$ cat src/rtl/event_encoder_pkg.sv
// Shared types and defaults for the event encoder slice.
package event_enc_pkg;

  localparam int unsigned N_DEFAULT = 8;

  typedef logic [2:0] evt_idx_t;
  typedef logic [7:0] evt_mask_t;

endpackage

$ cat src/rtl/event_encoder_prio_sel.sv
// Find-first-set over an N-bit mask, searching upward from a start offset
// and wrapping modulo N (N is a power of two, so index addition wraps naturally).
module prio_sel #(
  parameter int unsigned N = 8,
  parameter int unsigned W = $clog2(N)
) (
  input  logic [N-1:0] mask_i,
  input  logic [W-1:0] offset_i,
  output logic [W-1:0] idx_o,
  output logic         found_o
);

  logic [W-1:0] cand;

  always_comb begin
    idx_o   = '0;
    found_o = 1'b0;
    cand    = '0;
    for (int unsigned i = 0; i < N; i++) begin
      cand = offset_i + W'(i);
      if (!found_o && mask_i[cand]) begin
        idx_o   = cand;
        found_o = 1'b1;
      end
    end
  end

endmodule

$ cat src/rtl/event_encoder.sv
// Sequential N-to-log2(N) event encoder with pending capture and valid/ready output.
// Define EVENT_ENCODER_ROUND_ROBIN_EN for round-robin selection instead of lowest-index priority.
module event_encoder
  import event_enc_pkg::*;
#(
  parameter int unsigned N = N_DEFAULT
) (
  input  logic                 clk,
  input  logic                 rst_n,
  input  logic [N-1:0]         req,
  output logic [$clog2(N)-1:0] out_idx,
  output logic                 out_valid,
  input  logic                 out_ready,
  output logic [N-1:0]         pending,
  output logic                 ovf
);

  localparam int unsigned W = $clog2(N);

  logic [N-1:0] pending_q, pending_d;
  logic [W-1:0] out_idx_q, out_idx_d;
  logic         out_valid_q, out_valid_d;
  logic         ovf_q, ovf_d;

  logic [W-1:0] sel_idx;
  logic         sel_found;
  logic [W-1:0] sel_offset;
  logic         load;
  logic [N-1:0] clr_mask;

`ifdef EVENT_ENCODER_ROUND_ROBIN_EN
  logic [W-1:0] rr_ptr_q, rr_ptr_d;

  assign sel_offset = rr_ptr_q;

  always_comb begin
    rr_ptr_d = rr_ptr_q;
    if (load) rr_ptr_d = sel_idx + W'(1);
  end

  always_ff @(posedge clk) begin
    if (!rst_n) rr_ptr_q <= '0;
    else        rr_ptr_q <= rr_ptr_d;
  end
`else
  assign sel_offset = '0;
`endif

  prio_sel #(.N(N), .W(W)) u_sel (
    .mask_i   (pending_q),
    .offset_i (sel_offset),
    .idx_o    (sel_idx),
    .found_o  (sel_found)
  );

  // sel_found is equivalent to |pending_q
  assign load     = sel_found && (!out_valid_q || out_ready);
  assign clr_mask = load ? (N'(1) << sel_idx) : '0;

  always_comb begin
    pending_d   = (pending_q & ~clr_mask) | req;
    ovf_d       = |(req & pending_q & ~clr_mask);
    out_idx_d   = out_idx_q;
    out_valid_d = out_valid_q;
    if (load) begin
      out_idx_d   = sel_idx;
      out_valid_d = 1'b1;
    end else if (out_valid_q && out_ready) begin
      out_valid_d = 1'b0;
    end
  end

  always_ff @(posedge clk) begin
    if (!rst_n) begin
      pending_q   <= '0;
      out_idx_q   <= '0;
      out_valid_q <= 1'b0;
      ovf_q       <= 1'b0;
    end else begin
      pending_q   <= pending_d;
      out_idx_q   <= out_idx_d;
      out_valid_q <= out_valid_d;
      ovf_q       <= ovf_d;
    end
  end

  assign pending   = pending_q;
  assign out_idx   = out_idx_q;
  assign out_valid = out_valid_q;
  assign ovf       = ovf_q;

endmodule

$ cat config.mk
export PLATFORM = asap7
export DESIGN_NAME = event_encoder
export DESIGN_NICKNAME = d
export VERILOG_FILES = /design/src/rtl/event_encoder_pkg.sv /design/src/rtl/event_encoder_prio_sel.sv /design/src/rtl/event_encoder.sv
export SDC_FILE = /design/constraint.sdc
export NUM_CORES = 1
export LEC_CHECK = 0
export ABC_AREA = 1
export BUFFER_PORTS_ARGS = -buffer_cell BUFx4_ASAP7_75t_R
export CAP_MARGIN = 25
export CORE_AREA = 0.5 0.5 5.3 5.5
export CORNER = WC
export DETAILED_ROUTE_END_ITERATION = 8
export DIE_AREA = 0 0 5.8 6
export GPL_TIMING_DRIVEN = 1
export PLACE_DENSITY = 0.76
export SETUP_SLACK_MARGIN = 20.0
export SKIP_CTS_REPAIR_TIMING = 1
export SKIP_LAST_GASP = 1
export SYNTH_ARGS = -nofsm -noshare
export SYNTH_HDL_FRONTEND = slang
export SYNTH_SLANG_ARGS = --single-unit
$ cat constraint.sdc
# times in ps, capacitances in fF
create_clock -name clk -period 390 [get_ports clk]
set_input_delay 39 -clock clk [delete_from_list [all_inputs] [get_ports clk]]
set_output_delay 39 -clock clk [all_outputs]
set_load 5 [all_outputs]
After elaboration in Yosys (flattened, before gate mapping)
Cells that the tools add are included.

Add/subtract/negate cells: 0. Multiply operators: 0. Divide/modulo/power cells: 0. Order comparisons: 0. Eq/ne operators: 0. Shift operators: 1. Multiplexer cells: 18. Bitwise operators: 5. Reduce and logical (&&, ||, !) cells: 20.

Operators by type and width (count): AND 8 bit (3); two-way mux 3 bit (4); two-way mux 1 bit (11); logical AND 1 bit (9); logical NOT 1 bit (8); two-way mux 8 bit (1); inverter 8 bit (1); OR 8 bit (1); OR reduction 8 bit (1); left shift 1 x 3 -> 8 bit, first input constant (1); two-way mux 2 bit (2); nonzero test 2 bit (1); logical OR 1 bit (1).

Register bits: 13. Latch bits: 0. Memory bits (writable): 0. Memory bits (read-only): 0. Bits of input ports: 11. Output and inout port bits: 13. Logic and storage cells: 48. Memories kept: 0.

Longest topological paths before layout
Gate-level depths: netlist of the first run.

Word-level depth: 27. Mapped depth: 9. Mapped depth without buffers: 9.

Hierarchy
Synthesis of the first run repeated with hierarchy kept, for this count alone.

Cell total of the unflattened synthesis: 235. Area, all modules: 26.259 µm².

Modules (own cells, without submodules): prio_sel (instances 1, cells an instance 140, area each 14.463 µm², sequential area each 0.000 µm²); event_encoder (instances 1, cells an instance 95, area each 11.795 µm², sequential area each 3.791 µm²).

Worst setup path before layout of the first run
OpenSTA, ideal clock, no wires.

Path kind: register -> register. Start point: register pending_q[0] (netlist: pending[0]). End point: register out_idx_q[0] (netlist: out_idx[0]). Library setup time: 27.6 ps. Data arrival time: 344.1 ps. Required time: 362.4 ps. Path slack: 18.4 ps. Stages on the path, launching flop included: 8. Buffers on the path: 1. Clock period less this slack: 371.6 ps. Cells stage by stage: DFFHQNx1 -> NAND2x2 -> NOR3x1 -> AOI21x1 -> INVx3 -> NAND2x1 -> OA211x2 -> BUFx2.

Word-level cells in the longest chain between the ends: 23. Elaborated cells on any way between the ends: 30. Those cells by class: mux (15); reduce/logical (15).

Ends and longest elaborated chain: from (decl) (RTL line event_encoder.sv:20) `logic [N-1:0] pending_q, pending_d;`; from (signal assigned) (RTL line event_encoder.sv:80) `pending_q <= pending_d;`; two-way mux 1 bit (*) (RTL line event_encoder_prio_sel.sv:21) `if (!found_o && mask_i[cand]) begin`; logical NOT 1 bit (RTL line event_encoder_prio_sel.sv:21); logical AND 1 bit (RTL line event_encoder_prio_sel.sv:21); two-way mux 1 bit (RTL line event_encoder_prio_sel.sv:21); logical NOT 1 bit (RTL line event_encoder_prio_sel.sv:21); logical AND 1 bit (RTL line event_encoder_prio_sel.sv:21); two-way mux 1 bit (RTL line event_encoder_prio_sel.sv:21); logical NOT 1 bit (RTL line event_encoder_prio_sel.sv:21); [7 not listed]; two-way mux 1 bit (RTL line event_encoder_prio_sel.sv:21); logical NOT 1 bit (RTL line event_encoder_prio_sel.sv:21); logical AND 1 bit (RTL line event_encoder_prio_sel.sv:21); two-way mux 1 bit (RTL line event_encoder_prio_sel.sv:21); logical NOT 1 bit (RTL line event_encoder_prio_sel.sv:21); logical AND 1 bit (RTL line event_encoder_prio_sel.sv:21); two-way mux 1 bit (RTL line event_encoder_prio_sel.sv:21); logical AND 1 bit (RTL line event_encoder.sv:57) `assign load = sel_found && (!out_valid_q || out_ready);`; to (signal assigned) (RTL line event_encoder.sv:81) `out_idx_q <= out_idx_d;`; to (decl) (RTL line event_encoder.sv:21) `logic [W-1:0] out_idx_q, out_idx_d;`.

Every way passes the cells marked *; elsewhere a longest branch is shown, timed or not. A chain may end at the register's enable or synchronous reset.

Final worst setup path of the first run
Start point: register pending_q[2] (netlist: pending[2]). End point: register ovf_q (netlist: ovf).

Word-level cells in the longest chain between the ends: 22. Elaborated cells on any way between the ends: 30. Those cells by class: shift (1); mux (13); bitwise (3); reduce/logical (13).

Ends and longest elaborated chain: logical AND 1 bit (RTL line event_encoder_prio_sel.sv:21); two-way mux 1 bit (RTL line event_encoder_prio_sel.sv:21); logical NOT 1 bit (RTL line event_encoder_prio_sel.sv:21); logical AND 1 bit (RTL line event_encoder_prio_sel.sv:21); two-way mux 1 bit (RTL line event_encoder_prio_sel.sv:21); logical NOT 1 bit (RTL line event_encoder_prio_sel.sv:21); logical AND 1 bit (RTL line event_encoder_prio_sel.sv:21); two-way mux 1 bit (RTL line event_encoder_prio_sel.sv:21); [6 not listed]; logical NOT 1 bit (RTL line event_encoder_prio_sel.sv:21); logical AND 1 bit (RTL line event_encoder_prio_sel.sv:21); two-way mux 3 bit / two-way mux 1 bit (equally long branches) (RTL line event_encoder_prio_sel.sv:21); left shift 1 x 3 -> 8 bit / logical AND 1 bit (equally long branches) (RTL line event_encoder.sv:58, event_encoder.sv:57); two-way mux 8 bit (RTL line event_encoder.sv:58) `assign clr_mask = load ? (N'(1) << sel_idx) : '0;`; inverter 8 bit (RTL line event_encoder.sv:62) `ovf_d = |(req & pending_q & ~clr_mask);`; AND 8 bit (*) (RTL line event_encoder.sv:62); OR reduction 8 bit (*) (RTL line event_encoder.sv:62); to (signal assigned) (RTL line event_encoder.sv:83) `ovf_q <= ovf_d;`; to (decl) (RTL line event_encoder.sv:23) `logic ovf_q, ovf_d;`.

Marks and branches as above.

==> results of run 1 <==
power breakdown:
group / switching (mW) / total (mW) / internal [mW]
Combinational: 0.0181 / 0.0328 / 0.0145
Sequential: 0.00215 / 0.0360 / 0.0338
Clock: 0.0101 / 0.0181 / 0.00809
Total: 0.0303 / 0.0869 / 0.0564
logic make-up (layout without fill, tap and decap cells):
kind of cell | count (synthesis) | in the layout | synth area share, %
AO/OA/AOI/OAI | 32 | 32 | 30.8
buffers and inverters | 23 | 56 | 9.93
flip-flops | 13 | 13 | 34.0
AND/OR/NAND/NOR | 28 | 28 | 25.2
worst max-delay path by stage:
stage / startpoint / end / cells past startpoint / slack [ps]
4_1_cts: pending[2] / ovf / 9 / 21
3_3_place_gp: pending[2] / ovf / 9 / 30
6_report: pending[2] / ovf / 9 / 26
5_1_grt: pending[2] / ovf / 9 / 10
3_5_place_dp: pending[2] / ovf / 9 / 25
2_1_floorplan: pending[0] / out_idx[0] / 7 / 18
per-layer routing:
metal  routed length, um  GRT usage, %
M4                    12          2.42
M7                     0             0
M6                     0             0
M2                    75          16.5
M5                     6          3.35
M3                    95          15.5
critical path, delay by kind of cell (launching register included):
kind,cells,cell delay (ps)
and+or+nand+nor,7,194
DFF,1,107
AOI/OAI and AO/OA,2,42
metrics by stage:
step	cells	area, um^2
floorplan	96	11.2
global placement	158	14.8
detailed placement	158	14.8
CTS	162	15.1
global route	165	15.3
finish	165	15.3
registers in the layout, indices dropped and copies added, names as in the netlist:
| register | count |
|---|---|
| out_idx | 3 |
| out_valid | 1 |
| ovf | 1 |
| pending | 8 |
cell type report:
class,instances,area (um^2)
fillers,145,7.76
multi-input cells,60,6.31
flip-flops and latches,13,3.79
repair buffers,31,2.93
well taps,36,1.05
inverters,21,0.962
clock buffers,4,0.292
Yosys cell counts:
library cell	number	area, um^2
AND2x2	2	0.175
AND3x1	1	0.0875
AO21x1	5	0.437
AOI21x1	10	1.17
BUFx2	2	0.146
DFFHQNx1	13	3.79
INVx1	19	0.831
INVx2	1	0.0583
INVx3	1	0.0729
NAND2x1	11	0.962
NAND2x2	3	0.437
NOR2x1	8	0.700
NOR2x2	2	0.292
NOR3x1	1	0.160
OA211x2	1	0.117
OA21x2	10	1.02
OAI21x1	6	0.700
==> results.yml, run 1 <==
global_route:
  grt_pass1_vias: 829
  grt-ovfl-total: 0
  grt_max_degree: 9
  grtUsageTotal_pct: 7.69
  grt_pass1_wl_um: 333
cts:
  clk_path_buf_depth: 2
  h-tree-depth: 1
  clk_pin_slew_worst_paths_ps: 38
  clock-root-buffer: "BUFx2"
  numClockSinks: 13
  tritoncts: "built"
  clock_latency_ps: 62
  cts-buffers-inserted: 3
timing:
  max_slew.worst_pin.slew_ps: 115
  setup_tns_ps: 0
  relSlewSlack_pct: 64.2
  finalHoldViolCount: 0
  post-route-min-period_ps: 364
  maxSlewViolCount: 0
  holdWs_ps: 21.4
  fin_ws_ps: 26.0
  rsz0062_at_grt: "true"
  final-setup-viol-count: 0
  max_freq_mhz: 2750
  post-route-period-util_pct: 93.3
  finalClockSkew_ps: 4.73
worst_setup_path:
  cp-end-kind: "flop"
  r2r_slack_ps: 26
  slowest_delay_ps: 107
  r2r-start: "pending[2]"
  worstPathMaxFanout: 6
  crit_path_start_kind: "flop"
  critical-path-slowest-cell: "DFFHQNx1"
  required_ps: 433
  crit_top_cell: "NOR2x1"
  worstSetupPathType: "reg2reg"
  r2r_end: "ovf"
  crit_chain: "NAND2x2, NOR2x2, NAND2x1, OAI21x1, NOR2x1, NOR2x1, NAND2x1, NOR2x1, AOI21x1"
  worst_ep_arrival_time_ps: 407
  reg2reg_depth: 9
floorplan:
  ioPinCount: 24
  die_h_um: 6
  coreArea_um2: 23.1
  die_w_um: 5.80
  rows: 18
  start_util_pct: 48.3
  fp.dieArea_um2: 34.8
routing:
  dr.pass1.iters: 2
  wl_um: 190
  drtIter0Drc: 2
  post_drt_wl_per_cell_um: 1.15
  routed_via_density: 5.21
  drc: 0
  vias: 860
  ant_nets: 0
worst_hold_path:
  min_from: "req[4]"
  hp-class: "in2reg"
  min_path_cells: 3
  hold-path-endpoint: "pending[4]"
finish:
  final_cell_mix: "BUFx4 (23), INVx1 (19), DFFHQNx1 (13)"
  diodes: 0
  drive_gt1_share_pct: 43.4
  final_core_util_pct: 66.4
  final_common_cell: "BUFx4"
  fin_nets: 141
  area_delta_synth_final_pct: 37.5
outcome:
  status: "finished, final reports clean"
power_and_ir_drop:
  total_power_uw: 86.9
  p_leak_nw: 175
  powerDensity_nw_per_um2: 5670
  vdd_ir_drop_max_mv: 2.76
logic_synthesis:
  syn-cell-area_um2: 11.2
  syn_inst: 96
  synth_cell_types: 17
  avgSynthCellArea_um2: 0.116
  seq_area_frac_synth_pct: 34.0
  synth_fp_nets: 107
  ys_ff_latch: 13
  yosys_warnings: 1
placement:
  place_congestion: 0.476
  port_buffers: 23
  preCtsSetupSlack_ps: 25.4
  dpl.hpwl_um: 158
run:
  cap_violations: 0
No activity file was read; power rests on OpenSTA's default activity.
==> inputs of run 2 (changes only) <==
- CELL_PAD_IN_SITES_DETAIL_PLACEMENT: not set -> 1
- CELL_PAD_IN_SITES_GLOBAL_PLACEMENT: not set -> 2
- CORE_AREA: 0.5 0.5 5.3 5.5 -> 0.5 0.5 8.4 5.5
- DIE_AREA: 0 0 5.8 6 -> 0 0 8.9 6
==> results.yml, run 2 (synthesized netlist as in run 1, its figures left out) <==
finish:
  largest_reg_flops: 8
  final_cell_mix: "BUFx4 (23), INVx1 (19), BUFx2 (14)"
  multiInputGateArea_um2: 6.25
  drive_gt1_share_pct: 43.5
  diodes: 0
  fill_cells: 270
  regArea_um2: 3.79
  fin_nets: 143
  fin_cells: 167
  final_common_cell: "BUFx4"
  area_delta_synth_final_pct: 38.3
worst_setup_path:
  crit_chain: "NAND2x2, NOR2x2, NAND2x1, NOR2x1, AOI21x1, NAND2x1, NAND2x1, NOR2x1, AOI21x1"
  r2r_slack_ps: 28
  cp.depth: 9
  crit_top_cell: "NAND2x1"
  path_buf_inv: 0
  cp-end-kind: "flop"
  worstPathMaxFanout: 5
  r2r_end: "ovf"
  crit_end: "ovf"
  crit_path_start_kind: "flop"
  reg2reg_depth: 9
  cpLargestDelayFamily: "simple AND/OR/NAND/NOR gates"
  worst_ep_arrival_time_ps: 401
  worstSetupPathType: "reg2reg"
  critPathLaunch: "pending[0]"
  slowest_delay_ps: 98
  critical-path-slowest-cell: "DFFHQNx1"
  required_ps: 428
  r2r-start: "pending[0]"
floorplan:
  coreArea_um2: 38.1
  die_w_um: 8.90
  fp.dieArea_um2: 53.4
  die_h_um: 6
  ioPinCount: 24
  start_util_pct: 29.3
  rows: 18
global_route:
  grt_max_degree: 9
  grt_pass1_wl_um: 379
  grt-ovfl-total: 0
  grt_pass1_vias: 862
  grtUsageTotal_pct: 5.84
timing:
  rsz0062_at_grt: "true"
  max_slew.worst_pin.slew_ps: 114
  finalClockSkew_ps: 5.20
  setup_tns_ps: 0
  final-setup-viol-count: 0
  post-route-min-period_ps: 362
  max_freq_mhz: 2760
  finalHoldViolCount: 0
  maxSlewViolCount: 0
  relSlewSlack_pct: 64.5
  post-route-period-util_pct: 92.9
power_and_ir_drop:
  vdd_ir_drop_max_mv: 1.18
  total_power_uw: 87.4
  powerDensity_nw_per_um2: 5660
  p_leak_nw: 176
cts:
  clk_path_buf_depth: 2
  tritoncts: "built"
  clock-root-buffer: "BUFx2"
  h-tree-depth: 1
  clk_pin_slew_worst_paths_ps: 39
  clock_latency_ps: 62
  numClockSinks: 13
  cts-buffers-inserted: 3
routing:
  vias: 857
  wl_m3_um: 91
  post_drt_wl_per_cell_um: 1.34
  drtIter0Drc: 3
  wl_um: 223
  m2Wirelength_um: 105
  ant_nets: 0
  routed_via_density: 5.13
  drc: 0
  dr.pass1.iters: 2
  dr_wl_m4_um: 23
worst_hold_path:
  hp-class: "in2reg"
outcome:
  status: "finished, final reports clean"
placement:
  dp.cells: 160
  dpl.hpwl_um: 188
  place_congestion: 0.496
  port_buffers: 23
run:
  cap_violations: 0
run 2: layout make-up:
type / count / share of cell area, %
Tap cell: 36 / 6.81
Clock buffer: 4 / 1.89
Sequential cell: 13 / 24.6
Timing Repair Buffer: 33 / 19.9
Multi-Input combinational cell: 60 / 40.5
Inverter: 21 / 6.24
run 2: power by group:
group | switching [mW] | leakage [nW] | internal, mW | total, mW
clock | 0.0102 | 3.77 | 0.00809 | 0.0183
sequential | 0.00206 | 38.1 | 0.0338 | 0.0359
combinational | 0.0183 | 135 | 0.0147 | 0.0332
total | 0.0306 | 176 | 0.0566 | 0.0874
run 2: worst min path at each step:
stage	start	endpoint	slack (ps)	cells after the start
final	rst_n	pending[1]	21	2
after global routing	req[0]	pending[0]	18	2
after CTS	req[7]	pending[7]	20	3
after detailed placement	req[7]	pending[7]	94	3
after global placement	req[6]	pending[6]	93	3
after floorplan	req[6]	pending[6]	54	2
run 2: per-layer routing:
layer  vias to the layer above  GRT usage, %  share of wire [%]
M1                         369             -                  -
M2                         438          14.5                 47
M3                          39          9.82                 41
M4                          11          3.54                 10
M5                           0         0.945               0.90
M6                           0             0                  0
M7                           -             0                  0
run 2: through the flow:
step | util (%) | worst slack, ps | hold WS [ps] | instance area (um^2)
finish | 40.5 | 27.7 | 21.0 | 15.4
global route | 40.5 | 6.38 | 17.6 | 15.4
CTS | 40.0 | 20.6 | 20.4 | 15.2
detailed placement | 39.2 | 24.4 | 94.3 | 14.9
global placement | 39.2 | 28.8 | 93.4 | 14.9
floorplan | - | 18.4 | 53.7 | 11.2
run 2: worst reg2reg max path: stages, from the launching register on:
cell	delay (ps)
DFFHQNx1	98
NAND2x2	43
NOR2x2	35
NAND2x1	33
NOR2x1	24
AOI21x1	26
NAND2x1	21
NAND2x1	21
NOR2x1	19
AOI21x1	18
==> inputs of run 3 (changes only) <==
- CORE_AREA: 0.5 0.5 8.4 5.5 -> 0.5 0.5 6.5 6.7
- CTS_BUF_LIST: not set -> BUFx8_ASAP7_75t_R
- DIE_AREA: 0 0 8.9 6 -> 0 0 7 7.2
- PLACE_DENSITY: 0.76 -> 0.79
==> results.yml, run 3 (synthesized netlist as in run 1, its figures left out) <==
outcome:
  status: "finished, final reports clean"
routing:
  wl_um: 218
  vias: 869
  dr.pass1.iters: 2
  routed_via_density: 4.83
  wl_m3_um: 101
  dr_wl_m4_um: 11
  ant_nets: 0
  drtIter0Drc: 11
  m2Wirelength_um: 93
  post_drt_wl_per_cell_um: 1.21
  drc: 0
power_and_ir_drop:
  powerDensity_nw_per_um2: 6220
  p_leak_nw: 192
  vdd_ir_drop_max_mv: 1.76
timing:
  maxSlewViolCount: 0
  final-setup-viol-count: 0
  max_slew.worst_pin.slew_ps: 113
  relSlewSlack_pct: 64.6
  post-route-min-period_ps: 359
  rsz0062_at_grt: "true"
  finalClockSkew_ps: 1.81
  post-route-period-util_pct: 92.1
  setup_tns_ps: 0
  finalHoldViolCount: 0
  holdWs_ps: 26.9
  max_freq_mhz: 2780
global_route:
  grtUsageTotal_pct: 6.06
  grt_pass1_wl_um: 369
  use_m3_pct: 11.7
  use_m4_pct: 1.91
  grt-ovfl-total: 0
  grt_max_degree: 9
  grt_pass1_vias: 891
  top_usage_layer: "M2"
  use_m2_pct: 12.7
worst_setup_path:
  reg2reg_depth: 9
  worstSetupPathType: "reg2reg"
  required_ps: 429
  crit_path_start_kind: "flop"
  worst_ep_arrival_time_ps: 398
  cp-end-kind: "flop"
  worstPathMaxFanout: 6
floorplan:
  fp.dieArea_um2: 50.4
  start_util_pct: 31.6
  rows: 22
  die_w_um: 7
  ioPinCount: 24
  die_h_um: 7.20
  coreArea_um2: 35.3
finish:
  fin_nets: 148
  area_delta_synth_final_pct: 48.0
  largest_reg_flops: 8
  drive_gt1_share_pct: 46.3
  final_common_cell: "BUFx4"
  final_cell_mix: "BUFx4 (23), INVx1 (20), DFFHQNx1 (13), BUFx2 (13)"
  diodes: 0
  regArea_um2: 3.79
  fill_cells: 263
  multiInputGateArea_um2: 6.37
placement:
  place_congestion: 0.469
  dpl.hpwl_um: 181
  port_buffers: 23
run:
  cap_violations: 0
cts:
  cts-buffers-inserted: 3
  numClockSinks: 13
  clock_latency_ps: 61
  tritoncts: "built"
  h-tree-depth: 1
  clock-root-buffer: "BUFx8"
  clk_path_buf_depth: 2
  clk_pin_slew_worst_paths_ps: 18
worst_hold_path:
  min_path_cells: 3
  hp-class: "in2reg"
-- run 3: cell types whose count changed in the layout (fill, tap and decap cells not counted), sizes merged --
cell  delta
BUF      +4
INV      +1
-- run 3: path summary, 6_finish.rpt --
kind / startpoint / end / slack [ps]
worst max register to register: pending[3] / ovf / 31
worst max-delay path: pending[3] / ovf / 31
worst min register to register: out_idx[2] / out_idx[2] / 101
worst min-delay path: req[7] / pending[7] / 27
-- run 3: critical path, stage by stage, from the launching register on --
cell      delay [ps]
DFFHQNx1          97
NAND2x2           42
NOR2x2            39
NAND2x1           36
OAI21x1           23
NOR2x1            20
NOR2x1            20
NAND2x1           21
NOR2x1            19
AOI21x1           18
-- run 3: routing by layer --
layer	part of all wire [%]	vias up
M1	-	379
M2	43	441
M3	46	34
M4	5.0	15
M5	5.5	0
M6	0	0
M7	0	-
-- run 3: area by class of cell --
| type | instances | share of cell area (%) |
|---|---|---|
| timing repair buffer | 38 | 21.4 |
| multi-input combinational | 60 | 38.6 |
| inverter | 21 | 5.83 |
| clock buffer | 3 | 3.18 |
| sequential | 13 | 23.0 |
| tap | 44 | 7.77 |
| clock inverter | 1 | 0.265 |
-- run 3: stage by stage --
stage	instances	power, mW	worst slack, ps	area, um^2	utilization (%)
after floorplan	96	0.0599	18.4	11.2	-
after global placement	167	0.0694	31.1	15.1	42.7
after detailed placement	167	0.0696	25.1	15.1	42.7
after CTS	171	0.101	26.6	15.6	44.3
after global routing	180	0.106	15.7	16.5	46.8
final	180	0.103	30.8	16.5	46.8
-- run 3: power by group --
part           internal [mW]  switching, mW
Sequential            0.0341        0.00208
Clock                 0.0208         0.0108
Combinational         0.0159         0.0189
